[src/rtl/lc3b_fetch_stage_if.sv]
// Instruction memory read/resp bus between the fetch stage and instruction memory.
interface lc3b_fetch_stage_if;
   logic        imem_read;
   logic [15:0] imem_address;
   logic [15:0] imem_rdata;
   logic        imem_resp;

   modport master (
      output imem_read,
      output imem_address,
      input  imem_rdata,
      input  imem_resp
   );

   modport slave (
      input  imem_read,
      input  imem_address,
      output imem_rdata,
      output imem_resp
   );
endinterface

[src/rtl/lc3b_fetch_stage.sv]
// LC-3b fetch stage: owns the PC, issues one instruction read at a time, holds the
// fetched instruction for decode and squashes wrong-path fetches on redirect.
module lc3b_fetch_stage #(
   parameter logic [15:0] RESET_PC = 16'h0000
) (
   input  logic                       clk,
   input  logic                       rst_n,
   lc3b_fetch_stage_if.master         imem,
   input  logic                       stall,
   input  logic                       redirect,
   input  logic [15:0]                redirect_pc,
   output logic                       if_valid,
   output logic [15:0]                if_ir,
   output logic [15:0]                if_pc,
   output logic [15:0]                if_pc_plus2,
   output logic [3:0]                 if_opcode
);

   typedef enum logic [1:0] {StStart, StFetch, StDiscard, StHold} state_e;

   state_e      state_q, state_d;
   logic [15:0] pc_q, pc_d;
   logic [15:0] pending_pc_q, pending_pc_d;
   logic [15:0] if_ir_q, if_ir_d;
   logic [15:0] if_pc_q, if_pc_d;
   logic        if_valid_q, if_valid_d;
   logic        read;

   // State and datapath registers; reset clears everything immediately.
   always_ff @(posedge clk or negedge rst_n) begin
      if (!rst_n) begin
         state_q      <= StStart;
         pc_q         <= RESET_PC;
         pending_pc_q <= RESET_PC;
         if_ir_q      <= 16'h0000;
         if_pc_q      <= 16'h0000;
         if_valid_q   <= 1'b0;
      end else begin
         state_q      <= state_d;
         pc_q         <= pc_d;
         pending_pc_q <= pending_pc_d;
         if_ir_q      <= if_ir_d;
         if_pc_q      <= if_pc_d;
         if_valid_q   <= if_valid_d;
      end
   end

   // Next-state and read-request logic.
   always_comb begin
      state_d      = state_q;
      pc_d         = pc_q;
      pending_pc_d = pending_pc_q;
      if_ir_d      = if_ir_q;
      if_pc_d      = if_pc_q;
      if_valid_d   = if_valid_q;
      read         = 1'b0;
      unique case (state_q)
         StStart: begin
            state_d = StFetch;
         end
         StFetch: begin
            read = 1'b1;
            if (imem.imem_resp) begin
               if (redirect) begin
                  // Wrong-path data: drop it and refetch at the target.
                  pc_d = redirect_pc;
               end else begin
                  if_ir_d    = imem.imem_rdata;
                  if_pc_d    = pc_q;
                  if_valid_d = 1'b1;
                  pc_d       = pc_q + 16'd2;
                  state_d    = StHold;
               end
            end else if (redirect) begin
               // Address must stay stable until resp, so park the target.
               pending_pc_d = redirect_pc;
               state_d      = StDiscard;
            end
         end
         StDiscard: begin
            read = 1'b1;
            if (redirect) begin
               pending_pc_d = redirect_pc;
            end
            if (imem.imem_resp) begin
               pc_d    = redirect ? redirect_pc : pending_pc_q;
               state_d = StFetch;
            end
         end
         StHold: begin
            if (redirect) begin
               if_valid_d = 1'b0;
               pc_d       = redirect_pc;
               state_d    = StFetch;
            end else if (!stall) begin
               if_valid_d = 1'b0;
               state_d    = StFetch;
            end
         end
         default: begin
            state_d = StStart;
         end
      endcase
   end

   assign imem.imem_read    = read;
   assign imem.imem_address = pc_q;
   assign if_valid          = if_valid_q;
   assign if_ir             = if_ir_q;
   assign if_pc             = if_pc_q;
   assign if_pc_plus2       = if_pc_q + 16'd2;
   assign if_opcode         = if_ir_q[15:12];

endmodule

[src/flat_wrapper.sv]
// flat-port wrapper written by rule: the top's interface ports become plain ports
module lc3b_fetch_stage_flat 
#(
   parameter logic [15:0] RESET_PC = 16'h0000
)
  (clk, rst_n, stall, redirect, redirect_pc, if_valid, if_ir, if_pc, if_pc_plus2, if_opcode, imem_imem_read, imem_imem_address, imem_imem_rdata, imem_imem_resp);
  lc3b_fetch_stage_if imem_i ();
  input  logic clk;
  input  logic rst_n;
  input  logic stall;
  input  logic redirect;
  input  logic [15:0] redirect_pc;
  output logic if_valid;
  output logic [15:0] if_ir;
  output logic [15:0] if_pc;
  output logic [15:0] if_pc_plus2;
  output logic [3:0] if_opcode;
  output wire logic [$bits(imem_i.imem_read)-1:0] imem_imem_read;
  output wire logic [$bits(imem_i.imem_address)-1:0] imem_imem_address;
  input wire logic [$bits(imem_i.imem_rdata)-1:0] imem_imem_rdata;
  input wire logic [$bits(imem_i.imem_resp)-1:0] imem_imem_resp;
  assign imem_imem_read = imem_i.imem_read;
  assign imem_imem_address = imem_i.imem_address;
  assign imem_i.imem_rdata = imem_imem_rdata;
  assign imem_i.imem_resp = imem_imem_resp;
  lc3b_fetch_stage #(.RESET_PC(RESET_PC)) u_core (.clk(clk), .rst_n(rst_n), .imem(imem_i), .stall(stall), .redirect(redirect), .redirect_pc(redirect_pc), .if_valid(if_valid), .if_ir(if_ir), .if_pc(if_pc), .if_pc_plus2(if_pc_plus2), .if_opcode(if_opcode));
endmodule
[config.mk]
export PLATFORM = ihp-sg13g2
export DESIGN_NAME = lc3b_fetch_stage_flat
export DESIGN_NICKNAME = d
export VERILOG_FILES = /design/src/rtl/lc3b_fetch_stage_if.sv /design/src/rtl/lc3b_fetch_stage.sv /design/src/flat_wrapper.sv
export SDC_FILE = /design/constraint.sdc
export NUM_CORES = 1
export LEC_CHECK = 0
export ABC_AREA = 1
export BUFFER_PORTS_ARGS = -buffer_cell sg13g2_buf_1
export CELL_PAD_IN_SITES_DETAIL_PLACEMENT = 0
export CELL_PAD_IN_SITES_GLOBAL_PLACEMENT = 1
export CORE_ASPECT_RATIO = 1.25
export CORE_UTILIZATION = 25
export DETAILED_ROUTE_END_ITERATION = 8
export HOLD_SLACK_MARGIN = 0.1
export PLACE_DENSITY = 0.56
export SLEW_MARGIN = 0
export SYNTH_ARGS = -nofsm -noshare
export SYNTH_HDL_FRONTEND = slang
export SYNTH_SLANG_ARGS = --single-unit
[constraint.sdc]
create_clock -name clk -period 1.5 [get_ports clk]
set_clock_uncertainty 0.1 [all_clocks]
set_input_delay 0.15 -clock clk [delete_from_list [all_inputs] [get_ports clk]]
set_output_delay 0.15 -clock clk [all_outputs]
set_load 0.02 [all_outputs]
==> flow_summary.yaml, run 1 <==
logic_synthesis:
  synth_top_cell_by_area: "dfrbpq_1"
  synth.net_count: 446
  synth_ff_type: "dfrbpq_1"
  netlist_area_sq_mm: 0.00642
  synth_top_cells_by_count: "nand2_1 (76), dfrbpq_1 (67), inv_1 (56), o21ai_1 (51), buf_1 (22)"
  synth.most_common_cell: "nand2_1"
  ys_types: 28
  yosysTopAreaCellShare: 0.511
  post_synth_inst_count: 409
  synth_area_leaders: "dfrbpq_1 (51%), nand2_1 (8.6%), o21ai_1 (7.2%)"
  yosys_warnings: 1
  ys_seq_area_frac: 0.511
  syn-mean-instance-area_sq_um: 15.7
  synth-seq-cells: 67
floorplan:
  fp.dieW_um: 178
  ios: 107
  start_util: 0.253
  std_cell_rows: 47
  die_area_sq_mm: 0.0382
  chipHeight_um: 214
  core_region_area_sq_mm: 0.0254
  n_tap_cell: 0
flow_run:
  drv_cap: 0
sta:
  setup_slack_ps: -270
  post-route-min-period_ps: 1770
  fin_tns_setup_ps: -1180
  slew_violations: 0
  drv_fanout: 1
  rsz0062_at_grt: "yes"
  fin_crit_sh: 1.18
  tightest_slew_ps: 257
  hold_viol_final: 0
  slew_headroom: 0.897
  fmax_mhz: 565
  setup_viol: 8
power_and_ir_drop:
  ir_drop_mv: 11.3
  seqPwrFrac: 0.408
  sw_frac_of_total: 0.323
  clkPwrFrac: 0.233
  p_switching_uw: 3170
  internal_power_uw: 6660
  p_leak_uw: 1.06
  combPwrFrac: 0.360
  power_density_mw_per_mm2: 1050
worst_setup_path:
  reg2reg_to: "u_core.imem.imem_address[15]$_DFFE_PN0P_"
  crit_arrival_ps: 1520
  required_ps: 1250
  crit_type: "flip-flop to output pin"
  r2r_start: "u_core.imem.imem_address[1]$_DFFE_PN0P_"
  reg2reg_slack_ps: -30
  critPathMaxFanout: 2
  end_kind: "output pin"
  r2r_cells: 13
  cp-start-kind: "flip-flop"
clock_tree:
  cts_made_buffers: 17
  htree_levels: 4
  cts.sink_count: 67
  clk_pin_slew_worst_paths_ps: 30
  clock_latency_ps: 290
  cts.path.max_buffers: 2
  root_buffer: "buf_8"
  cts_tree: "built"
place:
  gp_congestion: 0.472
  port_buffers: 106
  dp_hpwl_um: 12800
  post_dp_cell_area_sq_mm: 0.00784
outcome:
  violations: "fanout limit, setup timing"
  outcome: "finished, violations left"
grt:
  track_usage: 0.0591
  grt_max_degree: 17
  grt_pass1_vias: 3771
  grt_overflow: 0
  grt_antenna_before_repair: 0
  grt_pass1_wl_um: 25000
detailed_routing:
  drcViolationCount: 0
  vias_per_cell: 5.32
  wirelength_um: 16200
  vias: 3486
  post_drt_wl_per_cell_um: 24.8
  drtIter0Drc: 91
  antenna_left: 0
  first_pass_iters: 4
final_layout:
  final_cell_area_sq_mm: 0.00938
  area_growth_pct: 46.0
  drive_gt1_frac: 0.128
  nNetsFinal: 681
  n_antenna_cell: 0
  multi_input_area_sq_mm: 0.00267
  ff_latch_area_sq_mm: 0.00329
  fillerInstances: 1672
min_path:
  hold_path.class: "primary input to asynchronous set/reset pin"
-- cell type report --
class | instances | share of cell area
multi-input combinational | 259 | 0.285
clock inverter | 13 | 0.00754
inverter | 59 | 0.0362
sequential | 67 | 0.351
clock buffer | 17 | 0.0799
timing repair buffer | 240 | 0.240
-- worst max-delay path, stage by stage, from the launching register on --
cell	delay, ps
dfrbpq_2	190
nand2_2	60
nor3_2	120
nand2_2	90
nor3_2	100
nand2_2	70
nor2_2	80
nand2_2	70
nor3_2	110
nand2_2	70
nor2_2	60
xnor2_1	100
buf_2	120
-- cell families after synthesis --
group	share of synthesized area
compound gates	0.166
xor+xnor	0.0316
buf+inv	0.0825
flops	0.511
mux	0.0480
simple gates	0.161
-- routing by layer --
layer | track usage | wire length [um] | vias to the layer above
Metal5 | 0 | 0 | -
Metal4 | 0 | 144 | 0
Metal3 | 0.0859 | 6600 | 32
Metal2 | 0.158 | 9490 | 1547
Metal1 | - | - | 1907
-- layout by cell type (no fill, tap or decap), types with 2 or more instances in the layout --
cell,count
a21o_1,12
a21oi_1,4
a21oi_2,2
a221oi_1,14
a22oi_1,17
buf_1,176
buf_16,16
buf_2,20
buf_8,11
dfrbpq_1,60
dfrbpq_2,7
dlygate4sd3_1,34
inv_1,68
inv_2,3
mux2_1,17
nand2_1,72
nand2_2,10
nand3_1,16
nor2_1,12
nor2_2,7
nor3_2,6
o21ai_1,51
xnor2_1,13
-- worst max-delay path by stage --
stage / cells after the start / endpoint / slack (ps) / start
after floorplan: 11 / u_core.imem.imem_address[14]$_DFFE_PN0P_ / -60 / u_core.imem.imem_address[1]$_DFFE_PN0P_
after global placement: 12 / if_pc_plus2[15] / -20 / u_core.if_pc[2]$_DFFE_PN0P_
after detailed placement: 12 / if_pc_plus2[15] / -60 / u_core.if_pc[2]$_DFFE_PN0P_
after CTS: 12 / if_pc_plus2[15] / -390 / u_core.if_pc[1]$_DFFE_PN0P_
after global routing: 12 / if_pc_plus2[14] / -420 / u_core.if_pc[2]$_DFFE_PN0P_
final: 12 / if_pc_plus2[15] / -270 / u_core.if_pc[2]$_DFFE_PN0P_
-- power groups by stage --
| stage | clock network, uW | registers, uW | logic, uW |
|---|---|---|---|
| after floorplan | 0 | 4350 | 1710 |
| after global placement | 0 | 4020 | 3440 |
| after detailed placement | 0 | 4040 | 3460 |
| after CTS | 2350 | 4020 | 3610 |
| after global routing | 2410 | 4090 | 3930 |
| final | 2290 | 4010 | 3530 |
-- through the flow --
stage | setup WS (ps) | instances | utilization | hold WS, ps | power, uW
after detailed placement | -57.3 | 580 | 0.309 | 199 | 7500
after global routing | -423 | 655 | 0.369 | 144 | 10400
final | -270 | 655 | 0.369 | 143 | 9830
after floorplan | -62.0 | 409 | - | 147 | 6060
after global placement | -15.8 | 578 | 0.308 | 193 | 7460
after CTS | -392 | 678 | 0.374 | 140 | 9980
-- state kept, by name (all words and copies together), names as in the netlist --
signal	flops
u_core.state_q	2
u_core.imem.imem_address	16
u_core.if_valid	1
u_core.if_pc	16
u_core.if_ir	16
u_core.pending_pc_q	16
-- timing repair --
action                     4_1_cts  5_1_grt
hold endpoints to repair        49        0
pin swaps                        9       15
gates resized for setup         18       11
hold buffers                    34        0
setup buffers                   36        8
setup endpoints to repair       10       28
No activity file was read; power rests on OpenSTA's default activity.
==> inputs of run 2 (changes only) <==
Settings changed: CORE_UTILIZATION 25 to 37, PLACE_DENSITY 0.56 to 0.78.
==> flow_summary.yaml, run 2 (same netlist as run 1, synthesis figures left out) <==
worst_setup_path:
  crit_chain: "nand2_2, nor3_2, nand2_2, nor3_2, nand2_2, nor2_2, nand2_2, nor3_2, nand2_2, nor2_2, xnor2_1, buf_2"
  r2r_cells: 13
  cp_common_cell: "nand2_2"
  crit_type: "flip-flop to output pin"
  slowest_delay_ps: 190
  crit_arrival_ps: 1470
  r2r_start: "u_core.imem.imem_address[2]$_DFFE_PN0P_"
  reg2reg_slack_ps: -50
  critPathMaxFanout: 2
  end_kind: "output pin"
  required_ps: 1250
  cp-start-kind: "flip-flop"
  reg2reg_to: "u_core.imem.imem_address[15]$_DFFE_PN0P_"
  crit_slowest_cell: "dfrbpq_2"
power_and_ir_drop:
  power_density_mw_per_mm2: 1060
  ir_drop_mv: 28.0
  p_leak_uw: 0.544
clock_tree:
  cts_made_buffers: 17
  cts_tree: "built"
  clock_latency_ps: 290
  htree_levels: 4
  clk_pin_slew_worst_paths_ps: 30
  cts.path.max_buffers: 2
  root_buffer: "buf_8"
  cts.sink_count: 67
final_layout:
  fillerInstances: 953
  fin_util: 0.545
  drive_gt1_frac: 0.114
  mostFrequentLayoutCell: "buf_1"
  n_antenna_cell: 0
  nNetsFinal: 671
  area_growth_pct: 43.4
  layout_common_cells: "buf_1 (177), nand2_1 (72), inv_1 (67)"
  final_cell_area_sq_mm: 0.00921
grt:
  grt_pass1_wl_um: 23100
  grt_pass1_vias: 3568
  track_usage: 0.0735
  grt_max_degree: 17
  grt_antenna_before_repair: 0
  grt_overflow: 0
sta:
  slew_violations: 0
  fmax_mhz: 582
  drv_fanout: 1
  fin_crit_sh: 1.15
  slew_headroom: 0.908
  setup_viol: 9
  hold_viol_final: 0
  setup_slack_ps: -218
  post-route-min-period_ps: 1720
  rsz0062_at_grt: "yes"
  tightest_slew_ps: 229
floorplan:
  chipHeight_um: 182
  core_region_area_sq_mm: 0.0169
  ios: 107
  start_util: 0.380
  fp.dieW_um: 153
  std_cell_rows: 38
  die_area_sq_mm: 0.0279
  n_tap_cell: 0
detailed_routing:
  post_drt_wl_per_cell_um: 23.0
  vias: 3433
  vias_per_cell: 5.31
  drcViolationCount: 0
  first_pass_iters: 5
  wirelength_um: 14900
  antenna_left: 0
  drtIter0Drc: 174
min_path:
  min_to: "u_core.if_valid$_DFFE_PN0P_"
  hp-start: "stall"
  worstHoldPathCells: 4
  hold_path.class: "primary input to flip-flop"
place:
  port_buffers: 106
  post_dp_cell_area_sq_mm: 0.00765
  dp_hpwl_um: 11500
  gp_congestion: 0.493
flow_run:
  drv_cap: 0
outcome:
  outcome: "finished, violations left"
  violations: "fanout limit, setup timing"
## run 2: cell types whose count changed in the layout (fill, tap and decap cells not counted), sizes merged
cell / previous run / this run
buf: 223 / 215
## run 2: what timing repair did
action / in CTS / in global routing
pin swaps: 1 / 5
hold buffers: 34 / 0
setup buffers: 16 / 7
setup endpoints to repair: 7 / 22
gates cloned: 0 / 0
resized for setup: 11 / 10
endpoints found under the hold margin: 47 / 0
## run 2: critical path, delay by kind of cell, from the launching register on
| kind | cells | cell delay (ps) |
|---|---|---|
| flops | 1 | 190 |
| buf+inv | 1 | 110 |
| xor+xnor | 1 | 100 |
| simple gates | 10 | 780 |
## run 2: through the flow
step / power [uW] / setup TNS [ps] / hold slack (ps) / setup slack [ps] / instances
floorplan: 6060 / -182 / 147 / -62.0 / 409
global placement: 7270 / 0 / 190 / 23.0 / 564
detailed placement: 7350 / -9.95 / 194 / -9.95 / 564
CTS: 9810 / -1400 / 127 / -261 / 645
global route: 10400 / -2660 / 146 / -360 / 647
finish: 9790 / -1030 / 140 / -218 / 647
## run 2: routing by layer
| metal | wire (um) | part of all wire | track usage | up-vias |
|---|---|---|---|---|
| Metal1 | - | - | - | 1892 |
| Metal5 | 0 | 0 | 0 | - |
| Metal4 | 339 | 0.023 | 0 | 0 |
| Metal2 | 8770 | 0.59 | 0.202 | 1480 |
| Metal3 | 5800 | 0.39 | 0.104 | 61 |
## run 2: worst max path at each step
stage                                                        from                                       end  slack (ps)  depth (start not counted)
after global routing                  u_core.if_pc[2]$_DFFE_PN0P_                           if_pc_plus2[15]        -360                         12
final                                 u_core.if_pc[1]$_DFFE_PN0P_                           if_pc_plus2[15]        -220                         12
after CTS                             u_core.if_pc[2]$_DFFE_PN0P_                           if_pc_plus2[15]        -260                         12
after global placement                u_core.if_pc[2]$_DFFE_PN0P_                           if_pc_plus2[15]          20                         12
after floorplan           u_core.imem.imem_address[1]$_DFFE_PN0P_  u_core.imem.imem_address[14]$_DFFE_PN0P_         -60                         11
after detailed placement              u_core.if_pc[2]$_DFFE_PN0P_                           if_pc_plus2[15]         -10                         12
## run 2: area by class of cell
cell class	instances	area (sq um)	share of cell area
sequential	67	3300	0.358
multi-input combinational	259	2660	0.289
timing repair buffer	230	2080	0.226
clock buffer	19	764	0.0829
inverter	59	341	0.0370
clock inverter	13	70.8	0.00768
## run 2: report_power, final
group          switching [uW]  total [uW]  internal [uW]
clock                     663        2300           1630
sequential                342        4010           3660
combinational            2130        3490           1350
total                    3130        9790           6650
